## src/rtl/controlador_mult_escalar_pkg.sv

```systemverilog
// Shared constants and types for the sequential scalar-by-matrix multiply controller.
package controlador_mult_escalar_pkg;

  localparam int unsigned N_ELEM = 25;
  localparam int unsigned ELEM_W = 8;
  localparam int unsigned MAT_W  = N_ELEM * ELEM_W;
  localparam int unsigned IDX_W  = 5;
  // Wide enough to hold idx + LANES for any legal LANES without wrapping.
  localparam int unsigned CNT_W  = 7;

  typedef enum logic [1:0] {
    IDLE,
    CALC,
    DONE
  } state_t;

  typedef logic signed [ELEM_W-1:0] elem_t;

endpackage

```

## src/rtl/controlador_mult_escalar_if.sv

```systemverilog
// Request/result bundle between the operation FSM and the scalar multiply controller.
interface controlador_mult_escalar_if;
  import controlador_mult_escalar_pkg::*;

  logic             start;
  logic [MAT_W-1:0] matriz_A;
  elem_t            num_inteiro;
  logic [MAT_W-1:0] nova_matriz_A;
  logic             busy;
  logic             done;
  logic             overflow;

  modport master (
    output start, matriz_A, num_inteiro,
    input  nova_matriz_A, busy, done, overflow
  );

  modport slave (
    input  start, matriz_A, num_inteiro,
    output nova_matriz_A, busy, done, overflow
  );

endinterface

```

## src/rtl/controlador_mult_escalar_elemento_mult_sat.sv

```systemverilog
// One multiplier lane: signed 8x8 product reduced to 8 bits.
// MULT_SATURACAO_EN selects clamping with an overflow bit; otherwise two's-complement wrap.
module elemento_mult_sat
  import controlador_mult_escalar_pkg::*;
(
  input  elem_t elem,
  input  elem_t escalar,
  output elem_t res_c,
  output logic  ovf_c
);

`ifdef MULT_SATURACAO_EN
  localparam int unsigned PROD_W = 2 * ELEM_W;

  logic signed [PROD_W-1:0] prod;

  // Full-width product, clamped into the 8-bit signed range.
  always_comb begin
    prod  = PROD_W'(elem) * PROD_W'(escalar);
    res_c = elem_t'(prod);
    ovf_c = 1'b0;
    if (prod > PROD_W'(127)) begin
      res_c = elem_t'(127);
      ovf_c = 1'b1;
    end else if (prod < PROD_W'(-128)) begin
      res_c = elem_t'(-128);
      ovf_c = 1'b1;
    end
  end
`else
  // Low 8 bits of the product, same as the combinational scalar multiplier.
  assign res_c = elem * escalar;
  assign ovf_c = 1'b0;
`endif

endmodule

```

## src/rtl/controlador_mult_escalar.sv

```systemverilog
// Sequential scalar-by-matrix multiply controller: captures a 5x5 matrix and a scalar on start,
// then streams elements through LANES shared multipliers. Optional macro: MULT_SATURACAO_EN.
module controlador_mult_escalar
  import controlador_mult_escalar_pkg::*;
#(
  parameter int unsigned LANES = 1
) (
  input logic                      clk,
  input logic                      reset,
  controlador_mult_escalar_if.slave bus
);

  state_t           state, state_d;
  logic [IDX_W-1:0] idx, idx_d;
  logic             busy_d, done_d;
  logic             capture_c, calc_c, last_c;

  elem_t op_q  [N_ELEM];
  elem_t res_q [N_ELEM];
  elem_t esc_q;
  logic  busy_q, done_q, ovf_q;

  logic [CNT_W-1:0] slot_c     [LANES];
  logic             lane_ok_c  [LANES];
  logic             lane_we_c  [LANES];
  logic [IDX_W-1:0] sel_c      [LANES];
  elem_t            lane_res_c [LANES];
  logic [LANES-1:0] lane_raw_ovf_c;
  logic [LANES-1:0] lane_ovf_c;

  // Lane k handles slot idx+k; slots past the matrix end are masked.
  for (genvar k = 0; k < LANES; k++) begin : g_lane
    assign slot_c[k]     = CNT_W'(idx) + CNT_W'(k);
    assign lane_ok_c[k]  = slot_c[k] < CNT_W'(N_ELEM);
    assign lane_we_c[k]  = calc_c && lane_ok_c[k];
    assign sel_c[k]      = lane_ok_c[k] ? IDX_W'(slot_c[k]) : '0;
    assign lane_ovf_c[k] = lane_raw_ovf_c[k] && lane_we_c[k];

    elemento_mult_sat u_lane (
      .elem    (op_q[sel_c[k]]),
      .escalar (esc_q),
      .res_c   (lane_res_c[k]),
      .ovf_c   (lane_raw_ovf_c[k])
    );
  end

  assign last_c = (CNT_W'(idx) + CNT_W'(LANES)) >= CNT_W'(N_ELEM);

  // State and index registers.
  always_ff @(posedge clk or posedge reset) begin
    if (reset) begin
      state <= IDLE;
      idx   <= '0;
    end else begin
      state <= state_d;
      idx   <= idx_d;
    end
  end

  // Next-state, index advance and registered-status decode.
  always_comb begin
    state_d   = state;
    idx_d     = idx;
    capture_c = 1'b0;
    calc_c    = 1'b0;
    busy_d    = 1'b0;
    done_d    = 1'b0;
    case (state)
      IDLE: begin
        if (bus.start) begin
          capture_c = 1'b1;
          idx_d     = '0;
          state_d   = CALC;
        end
      end
      CALC: begin
        calc_c = 1'b1;
        idx_d  = idx + IDX_W'(LANES);
        if (last_c) state_d = DONE;
      end
      DONE:    state_d = IDLE;
      default: state_d = IDLE;
    endcase
    busy_d = (state_d == CALC) || (state_d == DONE);
    done_d = (state_d == DONE);
  end

  // Operand capture, lane result writeback and status flags.
  always_ff @(posedge clk or posedge reset) begin
    if (reset) begin
      busy_q <= 1'b0;
      done_q <= 1'b0;
      ovf_q  <= 1'b0;
      esc_q  <= '0;
      for (int i = 0; i < N_ELEM; i++) begin
        op_q[i]  <= '0;
        res_q[i] <= '0;
      end
    end else begin
      busy_q <= busy_d;
      done_q <= done_d;
      if (capture_c) begin
        esc_q <= bus.num_inteiro;
        ovf_q <= 1'b0;
        for (int i = 0; i < N_ELEM; i++) begin
          op_q[i] <= bus.matriz_A[i*ELEM_W +: ELEM_W];
        end
      end
      if (calc_c) begin
        ovf_q <= ovf_q | (|lane_ovf_c);
        for (int k = 0; k < LANES; k++) begin
          if (lane_we_c[k]) res_q[sel_c[k]] <= lane_res_c[k];
        end
      end
    end
  end

  // Pack the result registers onto the output bus.
  always_comb begin
    bus.nova_matriz_A = '0;
    for (int i = 0; i < N_ELEM; i++) begin
      bus.nova_matriz_A[i*ELEM_W +: ELEM_W] = res_q[i];
    end
  end

  assign bus.busy     = busy_q;
  assign bus.done     = done_q;
  assign bus.overflow = ovf_q;

endmodule

```

## src/flat_wrapper.sv

```systemverilog
// flat-port wrapper written by rule: the top's interface ports become plain ports
module controlador_mult_escalar_flat import controlador_mult_escalar_pkg::*;
#(
  parameter int unsigned LANES = 1
)
  (clk, reset, bus_start, bus_matriz_A, bus_num_inteiro, bus_nova_matriz_A, bus_busy, bus_done, bus_overflow);
  controlador_mult_escalar_if bus_i ();
  input logic clk;
  input logic reset;
  input wire logic [$bits(bus_i.start)-1:0] bus_start;
  input wire logic [$bits(bus_i.matriz_A)-1:0] bus_matriz_A;
  input wire logic [$bits(bus_i.num_inteiro)-1:0] bus_num_inteiro;
  output wire logic [$bits(bus_i.nova_matriz_A)-1:0] bus_nova_matriz_A;
  output wire logic [$bits(bus_i.busy)-1:0] bus_busy;
  output wire logic [$bits(bus_i.done)-1:0] bus_done;
  output wire logic [$bits(bus_i.overflow)-1:0] bus_overflow;
  assign bus_i.start = bus_start;
  assign bus_i.matriz_A = bus_matriz_A;
  assign bus_i.num_inteiro = bus_num_inteiro;
  assign bus_nova_matriz_A = bus_i.nova_matriz_A;
  assign bus_busy = bus_i.busy;
  assign bus_done = bus_i.done;
  assign bus_overflow = bus_i.overflow;
  controlador_mult_escalar #(.LANES(LANES)) u_core (.clk(clk), .reset(reset), .bus(bus_i));
endmodule
```

## config.mk

```make
export PLATFORM = asap7
export DESIGN_NAME = controlador_mult_escalar_flat
export DESIGN_NICKNAME = d
export VERILOG_FILES = /design/src/rtl/controlador_mult_escalar_pkg.sv /design/src/rtl/controlador_mult_escalar_if.sv /design/src/rtl/controlador_mult_escalar_elemento_mult_sat.sv /design/src/rtl/controlador_mult_escalar.sv /design/src/flat_wrapper.sv
export SDC_FILE = /design/constraint.sdc
export NUM_CORES = 1
export LEC_CHECK = 0
export BUFFER_PORTS_ARGS = -buffer_cell BUFx2_ASAP7_75t_R
export CELL_PAD_IN_SITES_DETAIL_PLACEMENT = 0
export CELL_PAD_IN_SITES_GLOBAL_PLACEMENT = 1
export CORE_MARGIN = 3
export CORE_UTILIZATION = 50
export CORNER = TC
export DETAILED_ROUTE_END_ITERATION = 10
export PLACE_DENSITY_LB_ADDON = 0.1
export SYNTH_ARGS = -nofsm -noshare
export SYNTH_HDL_FRONTEND = slang
export SYNTH_SLANG_ARGS = --single-unit
```

## constraint.sdc

```tcl
# times in ps, capacitances in fF
create_clock -name clk -period 2720 [get_ports clk]
set_input_delay 680 -clock clk [delete_from_list [all_inputs] [get_ports clk]]
set_output_delay 680 -clock clk [all_outputs]
set_load 0.5 [all_outputs]
```

# Yosys cells after proc, flatten, opt, wreduce, memory -nomap -nowiden
# Index checks and enable logic that the tools add are counted.
[totals]
ramBits = 0
register_bits = 418
latch_bits = 0
romBits = 0
n_memories = 0
out_inout_bits = 203
[op_classes]
n_mul = 1
n_addsub = 2
shift = 0
eq_ne = 4
div = 0
n_lt_le_gt_ge = 4
bitwise = 2
reduce_logical = 8
n_mux = 17
[ops]
columns = ["op", "n"]
rows = [
  ["$bwmux W200", 1],
  ["$bmux W8 S5", 1],
  ["$demux W8 S5", 1],
  ["$mux W8", 3],
  ["$mux W5", 2],
  ["$pmux W5 S2", 1],
  ["$mul A8 B8 Y8", 1],
  ["$ge A7 B5 Y1 const B", 1],
  ["$add A5 B1 Y6 const B", 1],
  ["$ge A6 B6 Y1 const B", 1],
  ["$lt A6 B1 Y1 const B", 1],
  ["$not A5 Y6", 1],
  ["$reduce_and A2 Y1", 3],
  ["$add A5 B1 Y5 const B", 1],
  ["$lt A5 B5 Y1 const B", 1],
  ["$mux W1", 5],
  ["$eq A2 B1 Y1 const B", 2],
  ["$mux W2", 2],
  ["$pmux W2 S2", 1],
  ["$eq A2 B2 Y1 const B", 1],
  ["$logic_and A1 B1 Y1", 2],
  ["$logic_not A2 Y1", 1],
  ["$ne A2 B2 Y1 const B", 1],
  ["$reduce_bool A2 Y1", 1],
  ["2 further kinds", 2],
]

# Longest topological paths before layout
# Gate-level depths: netlist of the first run.
[depth]
word_depth = 8
ltp_mapped = 29

# Hierarchy
# From an unflattened synthesis of the first run, not the netlist that was laid out.
[hier_totals]
hier_cells = 2042
area_unflattened_um2 = 304.372
[by_module_without_submodules]
columns = ["module", "area_per_inst_um2", "n_inst", "cells_per_inst"]
rows = [
  ["controlador_mult_escalar", 291.104, 1, 1932],
  ["elemento_mult_sat", 13.268, 1, 110],
]

# Worst setup path before layout of the first run
# Ideal clock, no wire load.
[synth_timing]
kind = "reg2reg"
startpoint = "reg u_core.idx[3]"
endpoint = "reg u_core.res_q (netlist bit u_core.bus.nova_matriz_A[31])"
arrival_ps = 899.7
stages_incl_launch_ff = 28
setup_slack_ps = 1801.3
setup_ps = 18.9
path_buffers = 4
path_cell_list = "DFFASRHQNx1 -> BUFx6f -> OR2x2 -> BUFx6f -> AND2x2 -> BUFx3 -> AO221x1 -> AO21x1 -> OR3x1 -> AO32x1 -> OR2x2 -> XNOR2x2 -> FAx1 -> XOR2x2 -> FAx1 -> NOR2x1 -> FAx1 -> FAx1 -> XNOR2x2 -> XNOR2x2 -> XNOR2x2 -> XNOR2x2 -> XNOR2x1 -> XNOR2x2 -> XNOR2x1 -> XNOR2x1 -> BUFx6f -> OA21x2"
[synth_between]
elab_chain_cells = 8
[synth_rtl]
columns = ["element", "line_no", "source"]
rows = [
  ["start, declared", "controlador_mult_escalar.sv:14", "logic [IDX_W-1:0] idx, idx_d;"],
  ["start signal, assigned", "controlador_mult_escalar.sv:56", "idx <= idx_d;"],
  ["$lt A5 B5 Y1", "controlador_mult_escalar.sv:34", "assign lane_ok_c[k] = slot_c[k] < CNT_W'(N_ELEM);"],
  ["$mux W5", "controlador_mult_escalar.sv:36", "assign sel_c[k] = lane_ok_c[k] ? IDX_W'(slot_c[k]) : '0;"],
  ["$not A5 Y6 (implied by the code)", "controlador_mult_escalar.sv:40, controlador_mult_escalar.sv:112", ""],
  ["$bmux W8 S5 (tied with other cells)", "controlador_mult_escalar.sv:40", ".elem (op_q[sel_c[k]]),"],
  ["$mux W8 (implied by the code) / $logic_and A1 B1 Y1 (equally long branches)", "controlador_mult_escalar.sv:40, controlador_mult_escalar.sv:112", ""],
  ["$mux W8 (on tied branches)", "controlador_mult_escalar.sv:40, controlador_mult_escalar.sv:112", ""],
  ["$mul A8 B8 Y8 / $demux W8 S5 (equally long branches)", "controlador_mult_escalar_elemento_mult_sat.sv:32, controlador_mult_escalar.sv:112", ""],
  ["$bwmux W200", "controlador_mult_escalar.sv:112", "if (lane_we_c[k]) res_q[sel_c[k]] <= lane_res_c[k];"],
  ["end signal, assigned by index", "controlador_mult_escalar.sv:112", ""],
  ["end, declared", "controlador_mult_escalar.sv:19", "elem_t res_q [N_ELEM];"],
]
# Several ways; a longest one is shown, not always the timed one. The select of a mux whose other input is x is not followed.
# A chain may end at the register's enable or synchronous reset.

# Worst setup path in the final report of the first run
# Same ends and word-level chain as after synthesis.

==> results of run 1 <==
-- state kept, by name, summed over array words and instances, names as in the netlist --
signal                    cells
u_core.bus.nova_matriz_A    200
u_core.esc_q                  8
u_core.state                  1
u_core.bus.done               1
u_core.op_q                 200
u_core.idx                    5
u_core.bus.busy               1
-- routing by layer --
metal / global-route usage / share of wire / up-vias
M6: 0 / 0 / 0
M4: 0.0495 / 0.14 / 258
M7: 0 / 0 / -
M5: 0.0360 / 0.058 / 2
M3: 0.201 / 0.46 / 1525
M2: 0.230 / 0.35 / 12408
M1: - / - / 7895
-- worst max path at each step --
stage                                                    end  slack (ps)  cells after the start
floorplan                          u_core.bus.busy$_DFF_PP0_         881                      1
global placement    u_core.bus.nova_matriz_A[31]$_DFFE_PP0P_        1523                     23
detailed placement  u_core.bus.nova_matriz_A[31]$_DFFE_PP0P_        1517                     23
CTS                 u_core.bus.nova_matriz_A[31]$_DFFE_PP0P_        1515                     23
global route        u_core.bus.nova_matriz_A[31]$_DFFE_PP0P_        1446                     23
finish              u_core.bus.nova_matriz_A[31]$_DFFE_PP0P_        1493                     23
-- cell type report --
type,instances,area [µm²],share of cell area
Tie cell,417,18.2,0.0501
Timing Repair Buffer,432,32.4,0.0890
Clock inverter,8,0.991,0.00273
Clock buffer,33,8.31,0.0228
Multi-Input combinational cell,1307,130,0.358
Sequential cell,416,158,0.434
Inverter,245,10.8,0.0297
Tap cell,182,5.31,0.0146
-- cells by family after synthesis --
logic type               share of synthesized area
AO/OA/AOI/OAI                                0.231
AND/OR/NAND/NOR                              0.163
buffers and inverters                       0.0726
XOR/XNOR                                    0.0177
adder cells (fa/ha/maj)                    0.00785
other                                     0.000282
flip-flops                                   0.508
-- critical path, stage by stage, from the launching register on --
cell         delay [ps]
DFFASRHQNx1         113
OR2x2                94
NAND2x2              91
OA22x2               54
OA211x2              32
OR3x1                29
AO32x1               60
NOR2x1               32
AND2x2               28
FAx1                 66
XOR2x2               47
FAx1                 66
NOR2x1               27
FAx1                 28
FAx1                 31
XNOR2x2              42
XNOR2x2              30
XNOR2x2              35
XNOR2x2              31
XNOR2x1              22
XNOR2x2              38
XNOR2x1              23
XNOR2x1              88
OA21x2               52
-- synthesized netlist by cell type, drive strengths merged --
| cell type | number |
|---|---|
| AND2 | 149 |
| AND3 | 41 |
| AND5 | 1 |
| AO21 | 219 |
| AO22 | 6 |
| AO221 | 25 |
| AO32 | 12 |
| AO33 | 2 |
| AOI21 | 6 |
| AOI211 | 5 |
| AOI22 | 2 |
| BUF | 144 |
| DFFASRHQN | 416 |
| FA | 10 |
| INV | 245 |
| MAJ | 3 |
| NAND2 | 288 |
| NAND3 | 4 |
| NOR2 | 20 |
| NOR3 | 1 |
| OA21 | 346 |
| OA211 | 19 |
| OA22 | 4 |
| OA221 | 1 |
| OA31 | 1 |
| OA33 | 2 |
| OAI21 | 27 |
| OAI22 | 14 |
| OR2 | 41 |
| OR3 | 18 |
| OR4 | 4 |
| OR5 | 2 |
| TIEHI | 1 |
| TIELO | 1 |
| XNOR2 | 23 |
| XOR2 | 11 |
-- stage by stage --
| stage | cell area [µm²] | setup slack [ps] | hold WS [ps] |
|---|---|---|---|
| finish | 364 | 1493 | 68.8 |
| detailed placement | 354 | 1517 | 69.3 |
| floorplan | 329 | 881 | 67.6 |
| CTS | 363 | 1515 | 69.3 |
| global route | 364 | 1446 | 70.8 |
| global placement | 354 | 1523 | 69.5 |
==> summary.txt, run 1 <==
Run status
  – Status: completed

Drt
  – Wl on M2: about 3.0 mm
  – DRT antenna net count: 0
  – First-pass detailed-route iteration total: 4
  – M3 wire len: 3.99 mm
  – Drt wl/cell: 2.85 µm
  – Vias post-DR: 22088
  – Via density: 7.27
  – Routed wire length: 8.68 mm
  – M4 wire len: 1.19 mm
  – Starting DRC count in detailed routing: 420
  – Drt drc: 0

Yosys
  – Ys Warns: 1
  – Mapped Area: 310 µm²
  – Post-synth top area share: 0.508
  – Sequential area share after synthesis: 0.508
  – Cells after synthesis: roughly 2100
  – Syn_area_per_cell: 0.147 µm²
  – Synthesis-stage register bit count: 416
  – Cell taking the most area after synthesis: DFFASRHQNx1
  – Synth area leaders: DFFASRHQNx1 (51%), OA21x2 (11%), NAND2x1 (8.0%)
  – Distinct cell type count after synthesis: 45

Critical path
  – Crit path launch: u_core.idx[3]$_DFFE_PP0P_
  – Crit path capture type: flop
  – Worst Setup Path Type: flop to flop
  – Critical-path maximum fanout: 34
  – Path depth of the worst reg2reg path: 23
  – Reg2Reg Launch Point: u_core.idx[3]$_DFFE_PP0P_
  – Worst endpoint required time: 2797 ps
  – Startpoint Class: flop
  – R2R Setup Slk: 1493 ps
  – Worst Path Arrival: 1304 ps
  – Worst flop-to-flop path endpoint: u_core.bus.nova_matriz_A[31]$_DFFE_PP0P_

Place
  – Gpl congestion: roughly 0.59
  – Placed wire-length estimate: 6.58 mm
  – IO buf count: 412
  – DP Cell Count: 2996

Cells and area
  – Most frequent cells in the layout: BUFx2 (416), DFFASRHQNx1 (416), TIEHIx1 (416)
  – Post-route insts no fill: 3040
  – Layout area overhead: 17.2%
  – Share of layout cells above drive strength 1: 0.386
  – Layout filler cell count: 3368
  – Nets: about 3000
  – Final design utilization: 0.596
  – Ant diodes: 0

Floorplan
  – DIE WIDTH: just over 30 µm
  – Core footprint: about 610 µm²
  – Die area: 956 µm²
  – Die Y: 30.9 µm
  – Initial Util: 0.509
  – I/O pin count: 414
  – Cell Rows: 91

Global route
  – Congestion Overflow GR: 0
  – GRT Resource Usage Total: 0.105
  – Largest net degree at the start of global routing: between 100 and 150
  – Vias in the first global route: 19512
  – First-pass GRT wire length: 12.6 mm

Flow run
  – Max_cap viols: 0

STA
  – Fmax: 815 MHz
  – Slew at the pin with the worst max-slew slack: 286 ps
  – Max_slew headroom: 0.107
  – Clk_skew: 11.2 ps
  – Count of final setup violators: 0
  – Unrepaired setup endpoints after global routing: no
  – Min Tclk post-route: 1227 ps
  – Hold Fails Final Rpt: 0
  – Final period utilization: 0.451
  – Final Max Tran Viols: 0
  – Setup TNS: 0 ps

CTS
  – # hold bufs at CTS: 0
  – CTS resizes: 0
  – Setup bufs post-CTS: 0
  – Clock-pin slew on the worst setup and hold paths: 18 ps
  – Clock buffer count from CTS: 23
  – Clock Latency Late Sink: 98 ps
  – CTS tree: done
  – CTS HTree Levels: 1
  – # clock sinks: 416
  – Root Driver: BUFx8
  – CTS max path bufs: 3

Worst hold path
  – Hold WC Path Type: flop to flop
  – Hold wc startpoint: u_core.op_q[165]$_DFFE_PP0P_
  – Worst Hold End: u_core.op_q[165]$_DFFE_PP0P_
  – Hold depth: 2
Power of run 1 is not shown: default switching activity piles up to over one toggle a cycle in this logic, so the estimate is an artifact.
==> run 2, diff against run 1 <==
--- a/config.mk
+++ b/config.mk
@@ -5,11 +5,12 @@
 export SDC_FILE = /design/constraint.sdc
 export NUM_CORES = 1
 export LEC_CHECK = 0
+export ABC_AREA = 1
 export BUFFER_PORTS_ARGS = -buffer_cell BUFx2_ASAP7_75t_R
 export CELL_PAD_IN_SITES_DETAIL_PLACEMENT = 0
 export CELL_PAD_IN_SITES_GLOBAL_PLACEMENT = 1
 export CORE_MARGIN = 3
-export CORE_UTILIZATION = 50
+export CORE_UTILIZATION = 41
 export CORNER = TC
 export DETAILED_ROUTE_END_ITERATION = 10
 export PLACE_DENSITY_LB_ADDON = 0.1
==> constraint.sdc (replaced) <==
# times in ps, capacitances in fF
create_clock -name clk -period 1010 [get_ports clk]
set_input_delay 252.5 -clock clk [delete_from_list [all_inputs] [get_ports clk]]
set_output_delay 252.5 -clock clk [all_outputs]
set_load 0.5 [all_outputs]
==> run 2 against run 1 <==
Against the previous run: final cell count is 13% higher; flip-flop and latch count unchanged; synthesized area increased by 5.8%; utilization decreased by 10 points; synthesized cell count rose by 13%; sequential share of layout area is 2.9 points lower; largest cell class unchanged.
==> summary.txt, run 2 <==
Worst hold path
  – Hold WC Path Type: flop to flop
  – Hold depth: 2

Critical path
  – Max stage delay cell, worst path: DFFASRHQNx1
  – Largest delay contributor family on the critical path: simple AND/OR/NAND/NOR gates
  – Worst Setup Path Type: flop to flop
  – Crit-path max cell delay: 73 ps
  – CP Depth: 32
  – Worst Path Arrival: 1061 ps
  – Crit path capture type: flop
  – Startpoint Class: flop
  – Critical-path maximum fanout: 36
  – Worst endpoint required time: 1082 ps
  – Buf/Inv on CP: 7
  – Path depth of the worst reg2reg path: 32

STA
  – Max_slew headroom: 0.0743
  – Final period utilization: 0.979
  – Fmax: 1010 MHz
  – Hold Fails Final Rpt: 0
  – Final Max Tran Viols: 0
  – Hold_ws: between 60 and 70 ps
  – Min Tclk post-route: 989 ps
  – Clk_skew: 15.6 ps
  – Slew at the pin with the worst max-slew slack: 296 ps
  – Count of final setup violators: 0

Floorplan
  – Die area: 1180 µm²
  – Cell Rows: 103
  – Core footprint: between 700 and 800 µm²
  – Initial Util: 0.418
  – DIE WIDTH: 34.3 µm
  – I/O pin count: 414
  – Die Y: 34.3 µm

Drt
  – DRT antenna net count: 0
  – Vias post-DR: 23468
  – Routed wire length: roughly 9.5 mm
  – Via density: a little under 7
  – First-pass detailed-route iteration total: 4
  – Drt drc: 0
  – Starting DRC count in detailed routing: 539
  – Drt wl/cell: roughly 2.8 µm

Yosys
  – Commonest cells post-synth: NOR2x1 (490), DFFASRHQNx1 (416), AO21x1 (375)
  – Synth async-reset ratio: 1.00
  – Main synth FF type: DFFASRHQNx1
  – Distinct cell type count after synthesis: 34
  – Ys Warns: 1
  – Syn_area_per_cell: ~0.14 µm²
  – Cells after synthesis: 2399
  – Sequential area share after synthesis: 0.480
  – Synth area leaders: DFFASRHQNx1 (48%), NOR2x1 (13%), AO21x1 (10%)
  – Mapped Area: 329 µm²
  – Post-synth top area share: 0.480
  – Synthesis-stage register bit count: 416
  – Cell taking the most area after synthesis: DFFASRHQNx1
  – Most numerous cell in the Yosys netlist: NOR2x1

Cells and area
  – Layout filler cell count: about 4300
  – Final design utilization: 0.496
  – Most common cell after layout, fill and taps aside: NOR2x1
  – Ant diodes: 0
  – Layout area overhead: 18.6%
  – Most frequent cells in the layout: NOR2x1 (490), DFFASRHQNx1 (416), TIEHIx1 (416)
  – Nets: 3391
  – Share of layout cells above drive strength 1: 0.196

CTS
  – Clock Latency Late Sink: 106 ps
  – Root Driver: BUFx8
  – CTS tree: done
  – Clock-pin slew on the worst setup and hold paths: 17 ps
  – # clock sinks: 416
  – Clock buffer count from CTS: 25
  – CTS HTree Levels: 1
  – CTS max path bufs: 3

Global route
  – First-pass GRT wire length: 13.6 mm
  – Congestion Overflow GR: 0
  – Largest net degree at the start of global routing: 126
  – Vias in the first global route: 21249
  – GRT Resource Usage Total: 0.0932

Place
  – Gpl congestion: 0.569
  – IO buf count: 412
  – Placed wire-length estimate: between 7 and 8 mm

Run status
  – Status: completed

Flow run
  – Max_cap viols: 0
[run 2: cell count changes after synthesis, moves of 102 or more]
cell     change
INVx1      +111
NOR2x1     +470
OAI21x1    +102
OA21x2     -336
AOI21x1    +168
AO21x1     +180
NAND2x1    -185
[run 2: cell type report]
class | instances | area, µm² | share of cell area
tie cells | 417 | 18.2 | 0.0468
clock buffers | 35 | 9.21 | 0.0237
well taps | 258 | 7.52 | 0.0193
clock inverters | 8 | 0.991 | 0.00255
repair buffers | 466 | 35.9 | 0.0922
flip-flops and latches | 416 | 158 | 0.405
multi-input cells | 1485 | 144 | 0.370
inverters | 359 | 15.9 | 0.0409
[run 2: kinds of logic (layout without fill, tap and decap cells)]
family / count (synthesis) / after routing / synth area share
and+or+nand+nor: 744 / 745 / 0.201
AOI/OAI and AO/OA: 699 / 699 / 0.215
buffers and inverters: 497 / 868 / 0.0817
DFF: 416 / 416 / 0.480
xor gates and xnor gates: 31 / 31 / 0.0152
adders and majority gates: 10 / 10 / 0.00621
other: 2 / 417 / 0.000266
[run 2: worst reg2reg max path, delay by kind of cell, from the launching register on]
family,cells,stage delay [ps]
buffers and inverters,7,143
flip-flops,1,73
adder cells (fa/ha/maj),4,161
AO/OA/AOI/OAI,7,154
XOR/XNOR,4,171
AND/OR/NAND/NOR,10,260
[run 2: per-stage QoR]
stage | std cells | setup slack (ps) | TNS (ps) | cell area, µm²
after floorplan | 2814 | 97.4 | 0 | 347
after global placement | 3393 | 22.6 | 0 | 378
after detailed placement | 3393 | 3.28 | 0 | 378
after CTS | 3436 | 10.0 | 0 | 389
after global routing | 3444 | -0.889 | -0.889 | 390
final | 3444 | 20.9 | 0 | 390
[run 2: worst paths after layout]
| path | startpoint | endpoint | slack (ps) |
|---|---|---|---|
| worst max-delay path | u_core.idx[3]$_DFFE_PP0P_ | u_core.bus.nova_matriz_A[71]$_DFFE_PP0P_ | 21 |
| worst min-delay path | u_core.bus.nova_matriz_A[121]$_DFFE_PP0P_ | u_core.bus.nova_matriz_A[121]$_DFFE_PP0P_ | 69 |
| worst max register to register | u_core.idx[3]$_DFFE_PP0P_ | u_core.bus.nova_matriz_A[71]$_DFFE_PP0P_ | 21 |
| worst min register to register | u_core.bus.nova_matriz_A[121]$_DFFE_PP0P_ | u_core.bus.nova_matriz_A[121]$_DFFE_PP0P_ | 69 |
| max in group asynchronous | reset | u_core.bus.nova_matriz_A[32]$_DFFE_PP0P_ | 614 |
| min in group asynchronous | reset | u_core.op_q[63]$_DFFE_PP0P_ | 177 |
[run 2: metal layers]
metal	wire length (µm)	track usage	up-vias
M1	-	-	8622
M2	3370	0.196	13269
M3	4580	0.190	1251
M4	974	0.0371	318
M5	556	0.0317	8
M6	0	0	0
M7	0	0	-
[run 2: timing repair]
| item | CTS | global route |
|---|---|---|
| gates resized for setup | 1 | 1 |
| setup buffers | 0 | 7 |
| cloned | 0 | 1 |
| setup endpoints to repair | 2 | 25 |
| pin swaps | 0 | 2 |
| hold buffers | 0 | 0 |
Power of run 2 is left out for the same reason.
